This run uses the ASAP7 PDK with modified .lib files. The gates' delay, capacitance and power values were changed, so the results differ from those of the original ASAP7. The other PDK files (.lef, .gds, wire RC) are unchanged.

<file path="config.mk">
export PLATFORM = asap7
export DESIGN_NAME = seq_divider
export DESIGN_NICKNAME = d
export VERILOG_FILES = /design/src/rtl/seq_divider_pkg.sv /design/src/rtl/seq_divider_step.sv /design/src/rtl/seq_divider.sv
export SDC_FILE = /design/constraint.sdc
export NUM_CORES = 1
export LEC_CHECK = 0
export BC_NLDM_LIB_FILES = /design/modified/asap7sc7p5t_AO_RVT_FF_nldm_211120.lib /design/modified/asap7sc7p5t_INVBUF_RVT_FF_nldm_220122.lib /design/modified/asap7sc7p5t_OA_RVT_FF_nldm_211120.lib /design/modified/asap7sc7p5t_SIMPLE_RVT_FF_nldm_211120.lib /design/modified/asap7sc7p5t_SEQ_RVT_FF_nldm_220123.lib
export BUFFER_PORTS_ARGS = -buffer_cell BUFx2_ASAP7_75t_R
export CELL_PAD_IN_SITES_DETAIL_PLACEMENT = 0
export CELL_PAD_IN_SITES_GLOBAL_PLACEMENT = 1
export CORE_ASPECT_RATIO = 1.25
export CORE_UTILIZATION = 53
export CORNER = BC
export CTS_BUF_LIST = BUFx4_ASAP7_75t_R BUFx8_ASAP7_75t_R
export DETAILED_ROUTE_END_ITERATION = 10
export PLACE_DENSITY = 0.87
export SLEW_MARGIN = 15
export SYNTH_ARGS = -nofsm -noshare
export SYNTH_HDL_FRONTEND = slang
export SYNTH_SLANG_ARGS = --single-unit
</file>
<file path="constraint.sdc">
# times in ps, capacitances in fF
create_clock -name clk -period 215 [get_ports clk]
set_input_delay 10.75 -clock clk [delete_from_list [all_inputs] [get_ports clk]]
set_output_delay 10.75 -clock clk [all_outputs]
set_load 0.5 [all_outputs]
</file>
<file path="src/rtl/seq_divider_pkg.sv">
// Shared definitions for the sequential restoring divider: FSM encoding,
// default operand width and the iteration-counter width.
package seq_divider_pkg;

    localparam int unsigned DEF_WIDTH = 4;

    typedef enum logic [1:0] {
        StIdle = 2'd0,
        StBusy = 2'd1,
        StDone = 2'd2
    } state_e;

    // Counter must index 2*width quotient-bit steps
    function automatic int unsigned cnt_width(input int unsigned width);
        return $clog2(2 * width);
    endfunction

    localparam int unsigned DEF_CNT_W = cnt_width(DEF_WIDTH);

endpackage

</file>
<file path="src/rtl/seq_divider_step.sv">
// One restoring-division step: shift in the next dividend bit, conditionally
// subtract the divisor and emit one quotient bit.
module seq_divider_step #(
    parameter int unsigned WIDTH = 4
) (
    input  logic [WIDTH:0]   i_rem,
    input  logic             i_msb,
    input  logic [WIDTH-1:0] i_div,
    output logic [WIDTH:0]   o_rem,
    output logic             o_qbit
);

    logic [WIDTH:0] w_shift;
    logic [WIDTH:0] w_div_ext;
    logic           w_ge;

    assign w_shift   = {i_rem[WIDTH-1:0], i_msb};
    assign w_div_ext = {1'b0, i_div};
    // A bit shifted out of the top means r' already exceeds any divisor; the
    // modular subtraction below still yields the correct low bits.
    assign w_ge      = i_rem[WIDTH] | (w_shift >= w_div_ext);

    always_comb begin
        o_rem  = w_shift;
        o_qbit = 1'b0;
        if (w_ge) begin
            o_rem  = w_shift - w_div_ext;
            o_qbit = 1'b1;
        end
    end

endmodule

</file>
<file path="src/rtl/seq_divider.sv">
// Iterative unsigned restoring divider: 2*WIDTH-bit dividend by WIDTH-bit
// divisor, one quotient bit per cycle, valid/ready on both sides.
module seq_divider
    import seq_divider_pkg::*;
#(
    parameter int unsigned WIDTH = DEF_WIDTH
) (
    input  logic               clk,
    input  logic               reset,
    input  logic               io_in_valid,
    output logic               io_in_ready,
    input  logic [2*WIDTH-1:0] io_in_lhs,
    input  logic [WIDTH-1:0]   io_in_rhs,
    output logic               io_out_valid,
    input  logic               io_out_ready,
    output logic [2*WIDTH-1:0] io_out_quot,
    output logic [WIDTH-1:0]   io_out_rem,
    output logic               io_out_dbz
);

    localparam int unsigned CNT_W = cnt_width(WIDTH);
    localparam logic [CNT_W-1:0] LAST_CNT = CNT_W'(2 * WIDTH - 1);
    localparam logic [CNT_W-1:0] CNT_ONE  = CNT_W'(1);

    state_e             r_state;
    logic [CNT_W-1:0]   r_cnt;
    logic [2*WIDTH-1:0] r_lhs;
    logic [WIDTH-1:0]   r_div;
    logic [WIDTH:0]     r_rem;
    logic [2*WIDTH-1:0] r_quot;
    logic               r_dbz;
    logic [2*WIDTH-1:0] r_out_quot;
    logic [WIDTH-1:0]   r_out_rem;
    logic               r_out_dbz;

    logic [WIDTH:0]     w_rem_nxt;
    logic               w_qbit;
    logic [2*WIDTH-1:0] w_quot_nxt;

    seq_divider_step #(
        .WIDTH (WIDTH)
    ) u_step (
        .i_rem  (r_rem),
        .i_msb  (r_lhs[2*WIDTH-1]),
        .i_div  (r_div),
        .o_rem  (w_rem_nxt),
        .o_qbit (w_qbit)
    );

    assign w_quot_nxt = {r_quot[2*WIDTH-2:0], w_qbit};

    always_ff @(posedge clk or negedge reset) begin
        if (!reset) begin
            r_state    <= StIdle;
            r_cnt      <= '0;
            r_lhs      <= '0;
            r_div      <= '0;
            r_rem      <= '0;
            r_quot     <= '0;
            r_dbz      <= 1'b0;
            r_out_quot <= '0;
            r_out_rem  <= '0;
            r_out_dbz  <= 1'b0;
        end else begin
            unique case (r_state)
                StIdle: begin
                    if (io_in_valid) begin
                        r_lhs   <= io_in_lhs;
                        r_div   <= io_in_rhs;
                        r_rem   <= '0;
                        r_quot  <= '0;
                        r_dbz   <= (io_in_rhs == '0);
                        r_cnt   <= '0;
                        r_state <= StBusy;
                    end
                end
                StBusy: begin
                    r_lhs  <= {r_lhs[2*WIDTH-2:0], 1'b0};
                    r_rem  <= w_rem_nxt;
                    r_quot <= w_quot_nxt;
                    r_cnt  <= r_cnt + CNT_ONE;
                    // Last step: publish the result in the same edge
                    if (r_cnt == LAST_CNT) begin
                        r_out_quot <= w_quot_nxt;
                        r_out_rem  <= w_rem_nxt[WIDTH-1:0];
                        r_out_dbz  <= r_dbz;
                        r_state    <= StDone;
                    end
                end
                StDone: begin
                    if (io_out_ready) begin
                        r_state <= StIdle;
                    end
                end
                default: begin
                    r_state <= StIdle;
                end
            endcase
        end
    end

    assign io_in_ready  = (r_state == StIdle);
    assign io_out_valid = (r_state == StDone);
    assign io_out_quot  = r_out_quot;
    assign io_out_rem   = r_out_rem;
    assign io_out_dbz   = r_out_dbz;

endmodule

</file>
<file path="asap7_excerpts/config.mk">
# Excerpt of asap7/config.mk
# The design's config.mk overrides what is set with ?=.
export DONT_USE_CELLS          = *x1p*_ASAP7* *xp*_ASAP7*
export DONT_USE_CELLS          += SDF* ICG*
export IO_PLACER_H             ?= M4
export IO_PLACER_V             ?= M5
export MIN_ROUTING_LAYER       ?= M2
export MIN_CLK_ROUTING_LAYER   ?= M4
export MAX_ROUTING_LAYER       ?= M7
</file>
<file path="asap7_excerpts/tech.lef">
# Excerpt of asap7/lef/asap7_tech_1x_201209.lef
LAYER M1
  TYPE ROUTING ;
  DIRECTION VERTICAL ;
  PITCH 0.036 ;
  WIDTH 0.018 ;
END M1
LAYER M2
  TYPE ROUTING ;
  DIRECTION HORIZONTAL ;
  WIDTH 0.018 ;
  PITCH 0.045 0.036 ;
END M2
LAYER M3
  TYPE ROUTING ;
  DIRECTION VERTICAL ;
  PITCH 0.036 ;
  WIDTH 0.018 ;
END M3
LAYER M4
  TYPE ROUTING ;
  DIRECTION HORIZONTAL ;
  PITCH 0.048 ;
  WIDTH 0.024 ;
END M4
LAYER M5
  TYPE ROUTING ;
  DIRECTION VERTICAL ;
  PITCH 0.048 ;
  WIDTH 0.024 ;
END M5
LAYER M6
  TYPE ROUTING ;
  DIRECTION HORIZONTAL ;
  PITCH 0.064 ;
  WIDTH 0.032 ;
END M6
LAYER M7
  TYPE ROUTING ;
  DIRECTION VERTICAL ;
  PITCH 0.064 ;
  WIDTH 0.032 ;
  TYPE ROUTING ;
  DIRECTION VERTICAL ;
END M7
# Excerpt of asap7/lef/asap7sc7p5t_28_R_1x_220121a.lef
SITE asap7sc7p5t
  CLASS CORE ;
  SIZE 0.054 BY 0.270 ;
END asap7sc7p5t
</file>
<file path="asap7_excerpts/setRC.tcl">
# Excerpt of asap7/setRC.tcl
# kohm/um and fF/um, for estimates until the routed wires are extracted.
set_layer_rc -layer M2 -resistance 4.62311E-02 -capacitance 1.84542E-01
set_layer_rc -layer M3 -resistance 3.63251E-02 -capacitance 1.53955E-01
set_layer_rc -layer M4 -resistance 2.03083E-02 -capacitance 1.89434E-01
set_layer_rc -layer M5 -resistance 1.93005E-02 -capacitance 1.71593E-01
set_layer_rc -layer M6 -resistance 1.18619E-02 -capacitance 1.76146E-01
set_layer_rc -layer M7 -resistance 1.25311E-02 -capacitance 1.47030E-01
set_wire_rc -signal -resistance 3.23151E-02 -capacitance 1.73323E-01
set_wire_rc -clock -resistance 5.13971E-02 -capacitance 1.44549E-01
</file>
<file path="asap7_excerpts/modified/cells.lib">
/* modified .lib: these are not the original PDK's values */
/* An excerpt, not the whole library; the values are the modified ones that the flow read. It holds,
   for a selection of cell families, the type with the most total area after synthesis of run 1. It
   also covers part of the worst setup path after layout of run 1. Some of that path's arcs have
   their delay table, with only the index points near the path's slews and loads. Of an arc's
   conditions, only those that set its delay on the path are kept. The other tables are samples, cut
   to their first index points. All files have the units and conditions of the first. Other cells,
   attributes and tables are omitted. */
/* /design/modified/asap7sc7p5t_AO_RVT_FF_nldm_211120.lib (modified) */
library (asap7sc7p5t_AO_RVT_FF_nldm_211120) {
  delay_model : table_lookup;
  capacitive_load_unit (1,ff);
  leakage_power_unit : "1pW";
  time_unit : "1ps";
  voltage_unit : "1V";
  nom_voltage : 0.77;
  lu_table_template (delay_template_7x7_x1) {
    variable_1 : input_net_transition;
    variable_2 : total_output_net_capacitance;
  }
  cell (AOI21x1_ASAP7_75t_R) {
    area : 0.11664;
    leakage_power () {
      value : 95.3353;
    }
    pin (Y) {
      direction : output;
      function : "(!A1 * !B) + (!A2 * !B)";
      timing () {
        related_pin : "B";
        timing_sense : negative_unate;
        timing_type : combinational;
        when : "(A1 * !A2)";
        cell_rise (delay_template_7x7_x1) {
          index_1 ("5, 10, 20");
          index_2 ("0.36, 0.72, 1.44");
          values ( \
            "3.88352, 4.46881, 5.58747", \
            "4.74952, 5.33631, 6.46793", \
            "5.96897, 6.75214, 8.17427" \
          );
        }
      }
    }
    pin (A1) {
      direction : input;
      capacitance : 1.1778;
    }
    pin (A2) {
      direction : input;
      capacitance : 1.03528;
    }
    pin (B) {
      direction : input;
      capacitance : 1.17954;
    }
  }
}
/* /design/modified/asap7sc7p5t_INVBUF_RVT_FF_nldm_220122.lib (modified) */
library (asap7sc7p5t_INVBUF_RVT_FF_nldm_211120) {
  lu_table_template (delay_template_7x7_x1) {
    variable_1 : input_net_transition;
    variable_2 : total_output_net_capacitance;
  }
  cell (BUFx3_ASAP7_75t_R) {
    area : 0.08748;
    leakage_power () {
      value : 103.067;
    }
    pin (Y) {
      direction : output;
      function : "A";
      timing () {
        related_pin : "A";
        timing_sense : positive_unate;
        timing_type : combinational;
        cell_rise (delay_template_7x7_x1) {
          index_1 ("5, 10, 20");
          index_2 ("1.44, 2.88");
          values ( \
            "7.65541, 8.75866", \
            "8.66435, 9.75322", \
            "10.4448, 11.5467" \
          );
        }
      }
    }
    pin (A) {
      direction : input;
      capacitance : 0.714318;
    }
  }
  cell (INVx1_ASAP7_75t_R) {
    area : 0.04374;
    leakage_power () {
      value : 25.1145;
    }
    pin (Y) {
      direction : output;
      function : "!A";
    }
    pin (A) {
      direction : input;
      capacitance : 0.820459;
    }
  }
  cell (INVx3_ASAP7_75t_R) {
    area : 0.0729;
    pin (Y) {
      direction : output;
      function : "!A";
      timing () {
        related_pin : "A";
        timing_sense : negative_unate;
        timing_type : combinational;
        cell_fall (delay_template_7x7_x1) {
          index_1 ("20, 40, 80");
          index_2 ("5.76, 11.52");
          values ( \
            "8.56136, 12.367", \
            "10.9985, 16.0698", \
            "14.0476, 20.829" \
          );
        }
      }
    }
    pin (A) {
      direction : input;
      capacitance : 2.35134;
    }
  }
}
/* /design/modified/asap7sc7p5t_OA_RVT_FF_nldm_211120.lib (modified) */
library (asap7sc7p5t_OA_RVT_FF_nldm_211120) {
  lu_table_template (delay_template_7x7_x1) {
    variable_1 : input_net_transition;
    variable_2 : total_output_net_capacitance;
  }
  power_lut_template (power_template_7x7_x1) {
    variable_1 : input_transition_time;
    variable_2 : total_output_net_capacitance;
  }
  cell (OA211x2_ASAP7_75t_R) {
    area : 0.11664;
    pin (Y) {
      direction : output;
      function : "(A1 * B * C) + (A2 * B * C)";
      timing () {
        related_pin : "C";
        timing_sense : positive_unate;
        timing_type : combinational;
        when : "(A1 * A2 * B)";
        cell_fall (delay_template_7x7_x1) {
          index_1 ("40, 80, 160");
          index_2 ("1.44, 2.88");
          values ( \
            "38.6555, 41.5509", \
            "50.5939, 53.6745", \
            "67.9251, 71.3142" \
          );
        }
      }
    }
    pin (A1) {
      direction : input;
      capacitance : 0.676458;
    }
    pin (A2) {
      direction : input;
      capacitance : 0.713024;
    }
    pin (B) {
      direction : input;
      capacitance : 0.546271;
    }
    pin (C) {
      direction : input;
      capacitance : 0.559076;
    }
  }
  cell (OA21x2_ASAP7_75t_R) {
    area : 0.10206;
    leakage_power () {
      value : 163.382;
    }
    pin (Y) {
      direction : output;
      function : "(A1 * B) + (A2 * B)";
      internal_power () {
        related_pin : "B";
        when : "(!A1 * A2)";
        rise_power (power_template_7x7_x1) {
          index_1 ("5, 10");
          index_2 ("1.44, 2.88");
          values ( \
            "0.15477, 0.161932", \
            "0.150564, 0.157251" \
          );
        }
      }
    }
    pin (A1) {
      direction : input;
      capacitance : 0.772946;
    }
    pin (A2) {
      direction : input;
      capacitance : 0.810612;
    }
    pin (B) {
      direction : input;
      capacitance : 0.795401;
    }
  }
}
/* /design/modified/asap7sc7p5t_SIMPLE_RVT_FF_nldm_211120.lib (modified) */
library (asap7sc7p5t_SIMPLE_RVT_FF_nldm_250407) {
  lu_table_template (delay_template_7x7) {
    variable_1 : input_net_transition;
    variable_2 : total_output_net_capacitance;
  }
  power_lut_template (power_template_7x7) {
    variable_1 : input_transition_time;
    variable_2 : total_output_net_capacitance;
  }
  cell (AND2x2_ASAP7_75t_R) {
    area : 0.08748;
    cell_leakage_power : 119.72;
    leakage_power () {
      value : 119.72;
    }
    pin (Y) {
      direction : output;
      function : "(A * B)";
      timing () {
        related_pin : "A";
        timing_sense : positive_unate;
        timing_type : combinational;
        cell_rise (delay_template_7x7) {
          index_1 ("5, 10");
          index_2 ("1.44, 2.88, 5.76");
          values ( \
            "10.1153, 11.8473, 14.8351", \
            "10.7904, 12.5208, 15.5046" \
          );
        }
      }
    }
    pin (A) {
      direction : input;
      capacitance : 0.644701;
    }
    pin (B) {
      direction : input;
      capacitance : 0.657793;
    }
  }
  cell (MAJx2_ASAP7_75t_R) {
    area : 0.13122;
    cell_leakage_power : 141.65;
    leakage_power () {
      value : 141.65;
    }
    pin (Y) {
      direction : output;
      function : "(A * B) + (A * C) + (B * C)";
      timing () {
        related_pin : "A";
        timing_sense : positive_unate;
        timing_type : combinational;
        cell_rise (delay_template_7x7) {
          index_1 ("5, 10, 20");
          index_2 ("1.44, 2.88");
          values ( \
            "9.04273, 10.4418", \
            "9.82865, 11.2255", \
            "11.3833, 12.776" \
          );
        }
      }
    }
    pin (A) {
      direction : input;
      capacitance : 0.653488;
    }
    pin (B) {
      direction : input;
      capacitance : 1.23819;
    }
    pin (C) {
      direction : input;
      capacitance : 1.06629;
    }
  }
  cell (NAND2x1_ASAP7_75t_R) {
    area : 0.08748;
    cell_leakage_power : 80.3251;
    leakage_power () {
      value : 80.3251;
    }
    pin (Y) {
      direction : output;
      function : "(!A) + (!B)";
      timing () {
        related_pin : "A";
        timing_sense : negative_unate;
        timing_type : combinational;
        cell_rise (delay_template_7x7) {
          index_1 ("5, 10, 20");
          index_2 ("0.72, 1.44, 2.88");
          values ( \
            "6.4366, 8.09848, 11.3289", \
            "7.797, 9.46881, 12.7212", \
            "10.2043, 12.1934, 15.5741" \
          );
        }
      }
      internal_power () {
        related_pin : "B";
        rise_power (power_template_7x7) {
          index_1 ("5, 10");
          index_2 ("0.72, 1.44, 2.88");
          values ( \
            "0.282301, 0.308647, 0.332752", \
            "0.257475, 0.280333, 0.306919" \
          );
        }
      }
    }
    pin (A) {
      direction : input;
      capacitance : 1.38109;
    }
    pin (B) {
      direction : input;
      capacitance : 1.3831;
    }
  }
  cell (NOR2x2_ASAP7_75t_R) {
    area : 0.1458;
    cell_leakage_power : 87.1609;
    leakage_power () {
      value : 87.1609;
    }
    pin (Y) {
      direction : output;
      function : "(!A * !B)";
      timing () {
        related_pin : "A";
        timing_sense : negative_unate;
        timing_type : combinational;
        cell_rise (delay_template_7x7) {
          index_1 ("5, 10, 20");
          index_2 ("1.44, 2.88, 5.76");
          values ( \
            "6.01014, 7.70695, 11.0202", \
            "7.06772, 8.82358, 12.1569", \
            "8.43337, 10.5337, 14.233" \
          );
        }
      }
    }
    pin (A) {
      direction : input;
      capacitance : 2.08723;
    }
    pin (B) {
      direction : input;
      capacitance : 2.20431;
    }
  }
  cell (OR3x1_ASAP7_75t_R) {
    area : 0.08748;
    cell_leakage_power : 108.482;
    leakage_power () {
      value : 108.482;
    }
    pin (Y) {
      direction : output;
      function : "(A) + (B) + (C)";
      timing () {
        related_pin : "A";
        timing_sense : positive_unate;
        timing_type : combinational;
        cell_rise (delay_template_7x7) {
          index_1 ("5, 10, 20");
          index_2 ("0.72, 1.44, 2.88");
          values ( \
            "5.89146, 7.119, 9.41982", \
            "6.7214, 7.95049, 10.2557", \
            "7.85502, 9.10181, 11.4386" \
          );
        }
      }
    }
    pin (A) {
      direction : input;
      capacitance : 0.732138;
    }
    pin (B) {
      direction : input;
      capacitance : 0.686769;
    }
    pin (C) {
      direction : input;
      capacitance : 0.72382;
    }
  }
  cell (TIEHIx1_ASAP7_75t_R) {
    area : 0.04374;
    cell_leakage_power : 1.03782;
    leakage_power () {
      value : 1.03782;
    }
    pin (H) {
      direction : output;
      function : "1";
    }
  }
  cell (XNOR2x2_ASAP7_75t_R) {
    area : 0.16038;
    cell_leakage_power : 239.266;
    leakage_power () {
      value : 239.266;
    }
    pin (Y) {
      direction : output;
      function : "(A * B) + (!A * !B)";
      timing () {
        related_pin : "A";
        timing_sense : non_unate;
        timing_type : combinational;
        cell_rise (delay_template_7x7) {
          index_1 ("5, 10, 20");
          index_2 ("1.44, 2.88, 5.76");
          values ( \
            "20.5279, 22.7727, 26.8028", \
            "21.6718, 23.9219, 27.9479", \
            "23.6738, 25.921, 29.9574" \
          );
        }
      }
    }
    pin (A) {
      direction : input;
      capacitance : 1.19046;
    }
    pin (B) {
      direction : input;
      capacitance : 1.11577;
    }
  }
}
/* /design/modified/asap7sc7p5t_SEQ_RVT_FF_nldm_220123.lib (modified) */
library (asap7sc7p5t_SEQ_RVT_FF_nldm_220123) {
  lu_table_template (delay_template_7x7) {
    variable_1 : input_net_transition;
    variable_2 : total_output_net_capacitance;
  }
  power_lut_template (passive_power_template_7x1) {
    variable_1 : input_transition_time;
  }
  cell (DFFASRHQNx1_ASAP7_75t_R) {
    area : 0.37908;
    leakage_power () {
      value : 224.992;
    }
    pin (QN) {
      direction : output;
      function : "IQN";
      timing () {
        related_pin : "CLK";
        timing_sense : non_unate;
        timing_type : rising_edge;
        cell_rise (delay_template_7x7) {
          index_1 ("10, 20, 40");
          index_2 ("2.88, 5.76, 11.52, 23.04");
          values ( \
            "26.3084, 31.6302, 40.7052, 57.5999", \
            "27.7976, 33.1211, 42.1926, 59.0876", \
            "29.9582, 35.2812, 44.3491, 61.2546" \
          );
        }
      }
    }
    pin (CLK) {
      direction : input;
      capacitance : 0.719507;
      internal_power () {
        when : "(!D * !RESETN * !SETN * !QN)";
        rise_power (passive_power_template_7x1) {
          index_1 ("5, 10");
          values ( \
            "0.264255, 0.260431" \
          );
        }
      }
    }
    pin (D) {
      direction : input;
      capacitance : 0.891503;
    }
    pin (RESETN) {
      direction : input;
      capacitance : 1.14816;
    }
    pin (SETN) {
      direction : input;
      capacitance : 1.66518;
    }
    ff (IQN,IQNN) {
      clear : "!SETN";
      clocked_on : "CLK";
      next_state : "!D";
      preset : "!RESETN";
    }
  }
}
</file>
(results with the modified .lib)
* Word level (Yosys, flattened, before mapping)
Index checks and enable logic that the tools add are counted.
** Cells by class
- Magnitude comparators :: 1
- Reduce and logical (&&, ||, !) cells :: 7
- Equality and inequality tests :: 6
- Mux-type cells :: 14
- Bitwise logic cells :: 1
- $add $sub $neg :: 2
** Operator list (count)
- $pmux W8 S2 :: 1
- $pmux W7 S2 :: 1
- $mux W5 :: 2
- $pmux W5 S2 :: 1
- $mux W8 :: 1
- $mux W7 :: 1
- $mux W2 :: 3
- $pmux W2 S3 :: 1
- $pmux W3 S2 :: 1
- $reduce_and A2 Y1 :: 3
- $ge A5 B4 Y1 :: 1
- $sub A5 B4 Y5 :: 1
- $logic_not A4 Y1 :: 1
- $ne A2 B2 Y1 const B :: 2
- $add A3 B1 Y3 const B :: 1
- $eq A3 B3 Y1 const B :: 1
- $mux W3 :: 1
- $reduce_and A3 Y1 :: 1
- $eq A2 B1 Y1 const B :: 1
- $eq A2 B2 Y1 const B :: 1
- $logic_not A2 Y1 :: 1
- $ne A2 B1 Y1 const B :: 1
- $reduce_bool A2 Y1 :: 1
- $mux W1 :: 1
- $or A1 B1 Y1 :: 1
** Storage, ports and cells
- Register bits after elaboration :: 43
- Output and inout port bits :: 15

* Logic depth before layout (Yosys ltp)
Gate-level depths: netlist of run 1.
- Depth after elaboration :: 4
- Mapped depth :: 7
- Depth with buffers taken out :: 7

* By module
A second synthesis of run 1 with hierarchy kept.
** Unflattened totals
- Cell total of the unflattened synthesis :: 228
- Area total of the unflattened synthesis :: 33.344 sq um
** By module, submodules not included
- seq_divider :: cells each 180, area an instance 28.475 sq um, times used 1
- seq_divider_step :: cells each 48, area an instance 4.870 sq um, times used 1

* Worst setup path after synthesis of run 1
Ideal clock, no wire load.
- Path kind :: flip-flop to flip-flop
- Start point :: reg r_div[0]
- End point :: reg r_rem[2]
- Cell stages (with the launch flop) :: 8
- Path slack :: 84.7 ps
- Data required time :: 207.0 ps
- Library setup time :: 8.0 ps
- Data arrival time :: 122.3 ps
- Clock period less this slack :: 130.3 ps
- Path through :: DFFASRHQNx1 -> INVx1 -> AND2x2 -> FAx1 -> XOR2x2 -> AND2x2 -> AND4x1 -> AO221x2
** On the way
- Word-level cells in the longest chain between the ends :: 4
- Elaborated cells on any way between the ends :: 5
- Classes of those cells :: 1 x add/sub; 1 x order compare; 2 x mux; 1 x bitwise
** RTL lines
- start, declared :: line seq_divider.sv:28 : logic [WIDTH-1:0] r_div;
- start signal, assigned :: line seq_divider.sv:69 : r_div <= io_in_rhs;
- $ge A5 B4 Y1 :: line seq_divider_step.sv:21 : assign w_ge = i_rem[WIDTH] | (w_shift >= w_div_ext);
- $or A1 B1 Y1 :: line seq_divider_step.sv:21
- $mux W5 (*) :: line seq_divider_step.sv:26 : if (w_ge) begin
- $pmux W5 S2 (*) :: line seq_divider.sv:65 : unique case (r_state)
- end signal, assigned :: line seq_divider.sv:79 : r_rem <= w_rem_nxt;
- end, declared :: line seq_divider.sv:29 : logic [WIDTH:0] r_rem;
Every way passes the cells marked *; elsewhere a longest branch is shown, timed or not.
A chain may end at the register's enable or synchronous reset.

* Worst setup path after layout of run 1
- Start point :: reg r_state[0]
- End point :: reg r_lhs[6]
** On the way
- Word-level cells in the longest chain between the ends :: 3
- Elaborated cells on any way between the ends :: 6
- Classes of those cells :: 2 x eq/ne; 1 x mux; 3 x reduce/logical
** RTL lines
- start, declared :: line seq_divider.sv:25 : state_e r_state;
- start signal, assigned :: line seq_divider.sv:54 : r_state <= StIdle;
- start signal, assigned :: line seq_divider.sv:74 : r_state <= StBusy;
- start signal, assigned :: line seq_divider.sv:87 : r_state <= StDone;
- $eq A2 B1 Y1 / $logic_not A2 Y1 (equally long branches) :: line seq_divider.sv:65
- $reduce_bool A2 Y1 (no line) / $ne A2 B2 Y1 (equally long branches)
- $reduce_and A2 Y1 (no line)
- end signal, assigned :: line seq_divider.sv:68 : r_lhs <= io_in_lhs;
- end signal, assigned :: line seq_divider.sv:78 : r_lhs <= {r_lhs[2*WIDTH-2:0], 1'b0};
- end, declared :: line seq_divider.sv:27 : logic [2*WIDTH-1:0] r_lhs;
Several ways; a longest one is shown, not always the timed one.

* Cells and area after synthesis of run 1, for the excerpt's cell types
** Instances and area
- DFFASRHQNx1 :: count 43, total area 16.300 sq um
- NAND2x1 :: count 19, total area 1.662 sq um
- OA21x2 :: count 14, total area 1.429 sq um
- AND2x2 :: count 14, total area 1.225 sq um
- INVx1 :: count 26, total area 1.137 sq um
- AOI21x1 :: count 9, total area 1.050 sq um
- OA211x2 :: count 7, total area 0.816 sq um
- BUFx3 :: count 5, total area 0.437 sq um
- OR3x1 :: count 4, total area 0.350 sq um
- MAJx2 :: count 2, total area 0.262 sq um
- INVx3 :: count 3, total area 0.219 sq um
- XNOR2x2 :: count 1, total area 0.160 sq um
- NOR2x2 :: count 1, total area 0.146 sq um
- TIEHIx1 :: count 1, total area 0.044 sq um
- other types (25) :: count 67, total area 8.325 sq um
- all cells :: count 216, total area 33.563 sq um

* Worst setup path after layout of run 1, arc by arc
Loads are pin plus wire capacitance. Wire resistance can move a delay away from a plain table lookup.
** Start of the path
- Path kind :: flip-flop to flip-flop
- Launch clock arrival :: 30.1 ps
** Arc by arc
- DFFASRHQNx1 :: timing arc CLK -> QN, transitions rise -> rise, wire delay to the input 0.0 ps, input transition 18.1 ps, output load 6.10 fF, cell delay 33.2 ps, output arrival 63.3 ps
- INVx3 :: timing arc A -> Y, transitions rise -> fall, wire delay to the input 0.5 ps, input transition 25.8 ps, output load 7.53 fF, cell delay 10.1 ps, output arrival 73.9 ps
- OA21x2 :: timing arc A1 -> Y, transitions fall -> fall, wire delay to the input 0.7 ps, input transition 14.6 ps, output load 22.80 fF, cell delay 44.3 ps, output arrival 119.0 ps
- OA211x2 :: timing arc C -> Y, transitions fall -> fall, wire delay to the input 3.4 ps, input transition 64.6 ps, output load 1.31 fF, cell delay 45.7 ps, output arrival 168.1 ps
- AOI21x1 :: timing arc B -> Y, transitions fall -> rise, wire delay to the input 0.1 ps, input transition 11.8 ps, output load 1.10 fF, cell delay 6.2 ps, output arrival 174.4 ps
** At the end point
- Data arrival time :: 174.5 ps
- Data required time :: 236.7 ps
- Path slack :: 62.2 ps

(results with the modified .lib)
==> run metrics, run 1 <==
CTS max path bufs=2; Clock Pin Slew Worst Setup and Hold Paths=18 ps; Seq/Total Area, Yosys=48.57%; Cell Area, Synth=33.56 um2; worst-path maximum fanout=18; via count=2,246; Comb power frac=53.2%; Total Power=1.711 mW; Int Power=0.8874 mW; Cell Pwr Density=42,600 nW/um2; WHS=5.319 ps; Final Max Slew Viols=0; vias in the first global route=2,058; layout cell share with drive strength beyond 1=34.46%; total gr overflow=0; largest net degree at the start of global routing=44; crit path time final=152.8 ps; Area Growth Syn to Fin=19.68%; P_leak=20.34 nW; CTS tree=built; CP Capture Type=flop; CTS sink cnt=43; DR WL M3=282 um; Worst Skew=3.168 ps; IO Pins=31; core box area=61.12 um2; Die W=9.117 um; crit path DAT=174 ps; CTS root buf=BUFx4; f_max=6543 MHz; WP buf/inv=1; # setup viols final=0; Finished Layout Cells=360; Post-route DRC=0; CP startpoint=r_state[0]; routability cong.=0.5244; Worst-Margin Slew=129.0 ps; Setup Crit Path Kind=flop to flop; Final nets=312; antenna viol nets, final=0; status=complete, no violations; Skew-Pair Late Insertion Delay=31 ps; DRT Pass-1 Iters=4; port bufs=30; initial core utilization=54.91%; global-route wire length before repair=914 um; WP data required=237 ps; RSZ-0062 raised after global routing=false; wirelength, routed=561 um; final worst slack=62.17 ps; Switching Power=0.8238 mW; Setup TNS=0 ps; post-CTS setup buffers=0; crit share post-route=71.08%; crit path max-delay cell type=OA211x2; CP peak stage delay=46 ps; Highest Signal Layer=M5; Slew Limit Headroom=59.70%; Cell Chain, Critical Path=INVx3 -> OA21x2 -> OA211x2 -> AOI21x1; Ant. Diodes=0; Yosys reg bits=43; worst r2r src=r_state[0]; synthesized area per cell=0.1554 um2; Post-DP HPWL=405.7 um; kind of start point of the critical path=flop; hold_sp=io_in_rhs[3]; Total GRT Usage=7.253%; worst hold-check path type=input port to flop; Initial DRC Count=64; Die Y=10.90 um; maximum vdd drop=8.864 mV; Final Hold Fails=0; post-synth cell types=39; CTS Buf Count=5; Flop pwr share=34.0%; cell total after placement=341; M2 Wirelength=213 um; mean routed wirelength per cell=1.558 um; power share of the clock group=12.9%; Max-Cap Viols=0; Vias per Instance=6.239; H-tree levels=2; die area=99.34 um2; Crit path max-delay family=compound AO/OA/AOI/OAI gates; std cell rows=32; Cells after Synth=216; YS warnings=1; WL M4=49 um; Setup WS pre-CTS=67.18 ps; sw frac=48.14%
[routing by layer]
metal | global-route usage, % | vias up
M1 | - | 861
M3 | 14.38 | 93
M6 | 0 | 0
M5 | 2.423 | 0
M7 | 0 | -
M2 | 16.31 | 1274
M4 | 2.549 | 18
[flip-flops by register name, indices dropped and copies added (netlist names), 2 cells and up]
| register | count |
|---|---|
| io_out_quot | 8 |
| r_lhs | 8 |
| r_quot | 7 |
| r_rem | 5 |
| io_out_rem | 4 |
| r_div | 4 |
| r_cnt | 3 |
| r_state | 2 |
[synth_stat cells]
master / count / area, um2
AND2x2: 14 / 1.225
NAND3x1: 1 / 0.1604
AND5x1: 1 / 0.1166
INVx1: 26 / 1.137
BUFx6f: 3 / 0.4374
AOI221x1: 3 / 0.6124
AO32x1: 2 / 0.2333
OR4x1: 2 / 0.2041
BUFx3: 5 / 0.4374
AND4x1: 5 / 0.5103
XOR2x2: 1 / 0.1604
BUFx2: 2 / 0.1458
BUFx4f: 1 / 0.1166
XNOR2x2: 1 / 0.1604
AO31x2: 2 / 0.4666
OAI22x1: 7 / 1.021
FAx1: 1 / 0.2041
OR4x2: 1 / 0.1166
INVx3: 3 / 0.2187
AO221x1: 3 / 0.4374
NAND2x2: 1 / 0.1458
NOR2x1: 1 / 0.08748
DFFASRHQNx1: 43 / 16.30
NOR2x2: 1 / 0.1458
MAJx2: 2 / 0.2624
AND3x1: 7 / 0.6124
TIEHIx1: 1 / 0.04374
AOI21x1: 9 / 1.050
INVx2: 1 / 0.05832
OAI21x1: 6 / 0.6998
OA21x2: 14 / 1.429
OR3x1: 4 / 0.3499
OA31x2: 1 / 0.2187
AO221x2: 3 / 0.4811
NAND2x1: 19 / 1.662
OR2x2: 1 / 0.08748
OR5x1: 1 / 0.1166
OA211x2: 7 / 0.8165
AO21x1: 10 / 0.8748
[power groups by stage]
stage / combinational (mW) / sequential (mW) / clock [mW]
3_3_place_gp: 0.893 / 0.585 / 0
5_1_grt: 0.952 / 0.590 / 0.230
2_1_floorplan: 0.852 / 0.546 / 0
4_1_cts: 0.909 / 0.581 / 0.221
6_report: 0.910 / 0.581 / 0.220
3_5_place_dp: 0.905 / 0.586 / 0
[kinds of logic (layout without fill, tap and decap cells)]
family / count (synthesis) / after routing / share of synthesized area, %
AO/OA/AOI/OAI: 67 / 67 / 24.85
XOR/XNOR: 2 / 2 / 0.9557
adder cells (fa/ha/maj): 3 / 3 / 1.390
buffers and inverters: 41 / 79 / 7.602
flip-flops: 43 / 43 / 48.57
other: 1 / 43 / 0.1303
AND/OR/NAND/NOR: 59 / 59 / 16.51
[what timing repair did]
action | in CTS | in global routing
endpoints found under the setup margin | 0 | 0
hold buffers | 10 | 1
resized for setup | 0 | 0
hold endpoints to repair | 7 | 1
[worst min-delay path, stage by stage]
cell	delay [ps]
BUFx2	7
BUFx2	8
AND2x2	9
AO21x1	7
[worst paths after layout]
path | slack (ps) | end | depth (start not counted)
max in group asynchronous | 180 | r_rem[2] | 1
min in group asynchronous | 9 | r_lhs[4] | 1
min reg2reg | 21 | r_lhs[5] | 1
max | 62 | r_lhs[6] | 4
max reg2reg | 62 | r_lhs[6] | 4
min | 5 | r_div[3] | 4
[layout make-up]
type	instances	area, um2
clock buffer	5	0.5103
clock inverter	3	0.5395
fill	331	20.95
inverter	30	1.414
multi-input combinational	131	14.67
sequential	43	16.30
tap	64	1.866
tie	43	1.881
timing repair buffer	41	2.989
[layout by cell type, fill, tap and decap left out, types with 2 or more instances in the layout]
cell and count:
AND2x2 14, AND3x1 7, AND4x1 5, AO21x1 10, AO221x1 3, AO221x2 3, AO31x2 2, AO32x1 2
AOI21x1 9, AOI221x1 3, BUFx2 41, BUFx4 5, DFFASRHQNx1 43, INVx1 26, INVx3 3, MAJx2 2
NAND2x1 19, OA211x2 7, OA21x2 14, OAI21x1 6, OAI22x1 7, OR3x1 4, OR4x1 2, TIEHIx1 43
[per-stage QoR]
step                      utilization, %  cell area, um2
after floorplan                        -           35.40
after global placement             62.69           38.32
after detailed placement           62.69           38.32
after CTS                          65.60           40.10
after global routing               65.72           40.17
final                              65.72           40.17
Note: power is estimated with default switching activity, not from simulation.
==> run 2, diff against run 1 <==
CORE_UTILIZATION = 49   (was 53)
PLACE_DENSITY = 0.81   (was 0.87)
clock period = 155 ps   (was 215 ps; I/O delays follow)
(results with the modified .lib)
==> run metrics, run 2 (synthesis gave the netlist of run 1 again) <==
Max-Cap Viols=0 (unchanged); Post-DP HPWL=419.8 um (+3.5%); mean routed wirelength per cell=1.532 um (-1.7%); port bufs=30 (unchanged); DRT Pass-1 Iters=4 (unchanged); Area Growth Syn to Fin=21.03%; # setup viols final=0 (unchanged); vias in the first global route=2,091 (+1.6%); WP buf/inv=1 (unchanged); crit path time final=138.7 ps (-14.12 ps); instance area at placement=38.96 um2 (+1.7%); Fillers=374 (+13%); P_leak=20.77 nW (+2.1%); Worst Skew=2.962 ps (-0.2064 ps); commonest cells after routing, fill and taps aside=44 x BUFx2, 43 x DFFASRHQNx1, 43 x TIEHIx1; routability cong.=0.5181 (-1.2%); CTS Buf Count=5 (unchanged); Setup Crit Path Kind=flop to flop; Post-route DRC=0 (unchanged); Cell Pwr Density=57,930 nW/um2 (+36%); layout cell share with drive strength beyond 1=36.18% (+1.7 points); crit-path most repeated cell=AND2x2; worst hold-check path type=input port to async pin; WHS=-6.739 ps (-12.06 ps); Setup WS pre-CTS=20.00 ps (-47.18 ps); final core occ=62.08% (-3.6 points); Vias per Instance=6.138 (-1.6%); IO Pins=31 (unchanged); Finished Layout Cells=370 (+2.8%); Total Power=2.353 mW (+38%); CP Capture Type=flop; kind of start point of the critical path=flop; f_max=7209 MHz (+10%); CTS tree=built; largest net degree at the start of global routing=44 (unchanged); total gr overflow=0 (unchanged); Worst-Margin Slew=87.78 ps (-41.18 ps); Cell Chain, Critical Path=INVx1 -> AND2x2 -> FAx1 -> XOR2x2 -> AND2x2 -> AND4x1 -> AO221x2; post-route cell area=40.62 um2 (+1.1%); final worst slack=16.29 ps (-45.88 ps); Setup TNS=0 ps (unchanged); Clock Pin Slew Worst Setup and Hold Paths=16 ps (-2 ps); Die Y=11.25 um (+3.3%); core box area=65.44 um2 (+7.1%); antenna viol nets, final=0 (unchanged); Total GRT Usage=6.974% (-0.28 points); H-tree levels=2 (unchanged); CTS sink cnt=43 (unchanged); CTS root buf=BUFx4; CTS max path bufs=2 (unchanged); commonest non-fill, non-tap cell in the layout=BUFx2; std cell rows=33 (+3.1%); Final Max Slew Viols=0 (unchanged); CP peak stage delay=30 ps (-15 ps); worst-path maximum fanout=5 (-13); Crit path max-delay family=simple AND/OR/NAND/NOR gates; cell total after placement=349 (+2.3%); Ant. Diodes=0 (unchanged); post-CTS sizing=0 (unchanged); initial core utilization=51.29% (-3.6 points); crit path DAT=159 ps (-15 ps); status=finished, violations left; WP data required=175 ps (-61 ps); global-route wire length before repair=945 um (+3.4%); Final Hold Fails=3 (+3); via count=2,271 (+1.1%); violated checks=negative hold slack; RSZ-0062 raised after global routing=false; Die W=9.402 um (+3.1%); Initial DRC Count=81 (+27%); crit path max-delay cell type=DFFASRHQNx1; crit share post-route=89.49% (+18 points); wirelength, routed=567 um (+1.1%); Final nets=321 (+2.9%); die area=105.8 um2 (+6.5%); Skew-Pair Late Insertion Delay=30 ps (about the same); Slew Limit Headroom=72.57% (+13 points); maximum vdd drop=11.55 mV (+30%)
## run 2: cell types whose count changed in the layout (fill, tap and decap cells not counted), sizes merged
cell | previous run | this run
CKINVDC | 1 | 0
BUF | 46 | 55
## run 2: where the power goes
group,total (mW),internal (mW),switching [mW]
Combinational,1.29,0.591,0.696
Sequential,0.806,0.564,0.242
Clock,0.261,0.0885,0.172
## run 2: path summary, 6_finish.rpt
| path | slack [ps] | end | from | cells after the start |
|---|---|---|---|---|
| setup / recovery | 16 | r_rem[2] | r_div[0] | 7 |
| hold / removal | -7 | r_lhs[5] | reset | 3 |
| setup reg to reg | 16 | r_rem[2] | r_div[0] | 7 |
| hold reg to reg | 21 | r_lhs[3] | r_lhs[3] | 1 |
| max in group asynchronous | 131 | r_rem[2] | reset | 3 |
| min in group clk | 3 | r_div[1] | io_in_rhs[1] | 4 |
## run 2: area by class of cell
class,count,area (um2),area share (%)
multi-input combinational,131,14.67,36.11
clock buffer,5,0.5103,1.256
sequential,43,16.30,40.13
clock inverter,2,0.1312,0.3230
inverter,30,1.414,3.482
tap,66,1.925,4.738
timing repair buffer,50,3.791,9.332
tie,43,1.881,4.630
## run 2: repair_timing
action                                 in CTS  in global routing
hold buffers                               14                  0
setup buffers                               0                  0
endpoints found under the hold margin      45                  0
## run 2: worst register-to-register path, stage delays in order (launching register included)
cell         delay, ps
DFFASRHQNx1         30
INVx1               11
AND2x2              12
FAx1                13
XOR2x2              28
AND2x2              12
AND4x1              15
AO221x2              9
## run 2: routing by layer
metal	wire length, um	track usage (%)	vias up
M7	0	0	-
M6	0	0	0
M5	15	2.031	0
M4	52	2.526	19
M3	294	14.56	99
M2	204	14.90	1275
M1	-	-	878
==> run 3, diff against run 2 <==
SETUP_SLACK_MARGIN = 30.0   (was default)
TNS_END_PERCENT = 20   (was default)
clock period = 130 ps   (was 155 ps; I/O delays follow)
(results with the modified .lib)
==> run metrics, run 3 (synthesis gave the netlist of run 1 again) <==
status=complete, no violations; vias in the first global route=2,231 (+6.7%); crit path time final=121.1 ps (-17.65 ps); mean routed wirelength per cell=1.494 um (-2.5%); r2r setup slk=9 ps (-7 ps); crit path max-delay cell type=XOR2x2; worst-path maximum fanout=3 (-2); maximum vdd drop=12.71 mV (+10%); Comb power frac=60.1% (+5.4 points); Final nets=351 (+9.3%); crit-path most repeated cell=AND2x4; reg2reg end=r_rem[2]; initial core utilization=51.29% (unchanged); Final Hold Fails=0 (-3); cell total after placement=358 (+2.6%); worst r2r src=r_div[0]; Fillers=381 (+1.9%); Setup Crit Path Kind=flop to flop; Total GRT Usage=7.385% (+0.41 points); via count=2,381 (+4.8%); crit share post-route=93.12% (+3.6 points); CTS tree=built; largest net degree at the start of global routing=27 (-39%); commonest non-fill, non-tap cell in the layout=BUFx2; Ant. Diodes=0 (unchanged); instance area at placement=39.93 um2 (+2.5%); Flop pwr share=29.3% (-4.9 points); global-route wire length before repair=992 um (+5.0%); sw frac=45.05% (-2.1 points); Die Y=11.25 um (unchanged); Initial DRC Count=73 (-9.9%); Int Power=1.711 mW (+38%); kind of start point of the critical path=flop; Worst Skew=3.354 ps (+0.3920 ps); f_max=8261 MHz (+15%); CP peak stage delay=27 ps (-3 ps); Area Growth Syn to Fin=30.54%; P_leak=23.21 nW (+12%); Clock Pin Slew Worst Setup and Hold Paths=16 ps (about the same); # setup viols final=0 (unchanged); routability cong.=0.5291 (+2.1%); total gr overflow=0 (unchanged); Setup TNS=0 ps (unchanged); Cell Pwr Density=71,070 nW/um2 (+23%); Switching Power=1.403 mW (+26%); final core occ=66.96% (+4.9 points); Die W=9.402 um (unchanged); CTS Buf Count=5 (unchanged); worst hold-check path type=input port to async pin; std cell rows=33 (unchanged); reg2reg path depth=7 (unchanged); Worst-Margin Slew=51.29 ps (-36.49 ps); port bufs=30 (unchanged); WP data required=152 ps (-23 ps); WP buf/inv=1 (unchanged); Slew Limit Headroom=83.97% (+11 points); CTS root buf=BUFx4; RSZ-0062 raised after global routing=true; Crit path max-delay family=simple AND/OR/NAND/NOR gates; core box area=65.44 um2 (unchanged); H-tree levels=2 (unchanged); post-route cell area=43.81 um2 (+7.9%); commonest cells after routing, fill and taps aside=48 x BUFx2, 43 x DFFASRHQNx1, 43 x TIEHIx1; Vias per Instance=5.938 (-3.3%); layout cell share with drive strength beyond 1=42.39% (+6.2 points); Post-route DRC=0 (unchanged); Final Max Slew Viols=0 (unchanged); CTS max path bufs=2 (unchanged); Skew-Pair Late Insertion Delay=30 ps (about the same); Post-DP HPWL=439.9 um (+4.8%); wirelength, routed=599 um (+5.6%); power share of the clock group=10.7% (-0.4 points); IO Pins=31 (unchanged); Finished Layout Cells=401 (+8.4%); antenna viol nets, final=0 (unchanged); Cell Chain, Critical Path=INVx2 -> AND2x4 -> FAx1 -> XOR2x2 -> AND2x4 -> AND4x1 -> AO221x2; CTS sink cnt=43 (unchanged); CP Capture Type=flop; crit path DAT=143 ps (-16 ps); DRT Pass-1 Iters=4 (unchanged); die area=105.8 um2 (unchanged); Max-Cap Viols=0 (unchanged)
==> run 3: cell types whose count changed in the layout (fill, tap and decap cells not counted), moves of 2 or more <==
cell,delta
BUFx3,+20
BUFx6f,+6
BUFx2,+4
AND2x2,-2
AND2x4,+2
INVx3,-2
INVx5,+2
==> run 3: worst max path at each step <==
stage | cells after the start | slack [ps] | end | startpoint
floorplan | 7 | 6 | r_rem[2] | r_div[0]
global placement | 6 | 8 | r_rem[2] | r_lhs[7]
detailed placement | 5 | 6 | r_rem[4] | r_state[0]
CTS | 7 | 8 | r_rem[2] | r_div[0]
global route | 7 | 6 | r_rem[2] | r_div[0]
finish | 7 | 9 | r_rem[2] | r_div[0]
==> run 3: layout make-up <==
class                   count  area [um2]  area share, %
clock buffers               5      0.5103          1.165
tie cells                  43       1.881          4.293
multi-input cells         131       14.80          33.78
repair buffers             80       6.707          15.31
flip-flops and latches     43       16.30          37.20
clock inverters             3      0.2187         0.4992
well taps                  66       1.925          4.393
inverters                  30       1.473          3.361
==> run 3: what timing repair did <==
item,4_1_cts,5_1_grt
endpoints found under the hold margin,24,1
resized for setup,9,0
pin swaps,14,9
setup endpoints to repair,42,44
setup buffers,14,3
hold buffers,17,1
==> run 3: worst reg2reg max path, stage by stage, from the launching register on <==
cell         delay (ps)
DFFASRHQNx1          26
INVx2                 7
AND2x4               11
FAx1                 11
XOR2x2               27
AND2x4               10
AND4x1               13
AO221x2               9
==> run 3: power groups by stage <==
stage	logic [mW]	clock network (mW)	registers, mW
2_1_floorplan	1.44	0	0.906
3_3_place_gp	1.65	0	0.929
3_5_place_dp	1.66	0	0.933
4_1_cts	1.85	0.332	0.913
5_1_grt	1.95	0.347	0.930
6_report	1.87	0.332	0.912
==> run 3: through the flow <==
step,setup slack [ps],hold WS [ps],total power [mW]
CTS,7.774,1.068,3.090
global route,6.497,0.1863,3.228
detailed placement,6.058,17.34,2.591
floorplan,5.996,-2.797,2.349
finish,8.943,0.04830,3.114
global placement,7.573,17.34,2.577
==> run 3: layer usage <==
layer	routed length, um	GRT usage [%]
M7	0	0
M2	226	15.54
M3	310	15.70
M4	48	2.643
M5	14	2.071
M6	0	0
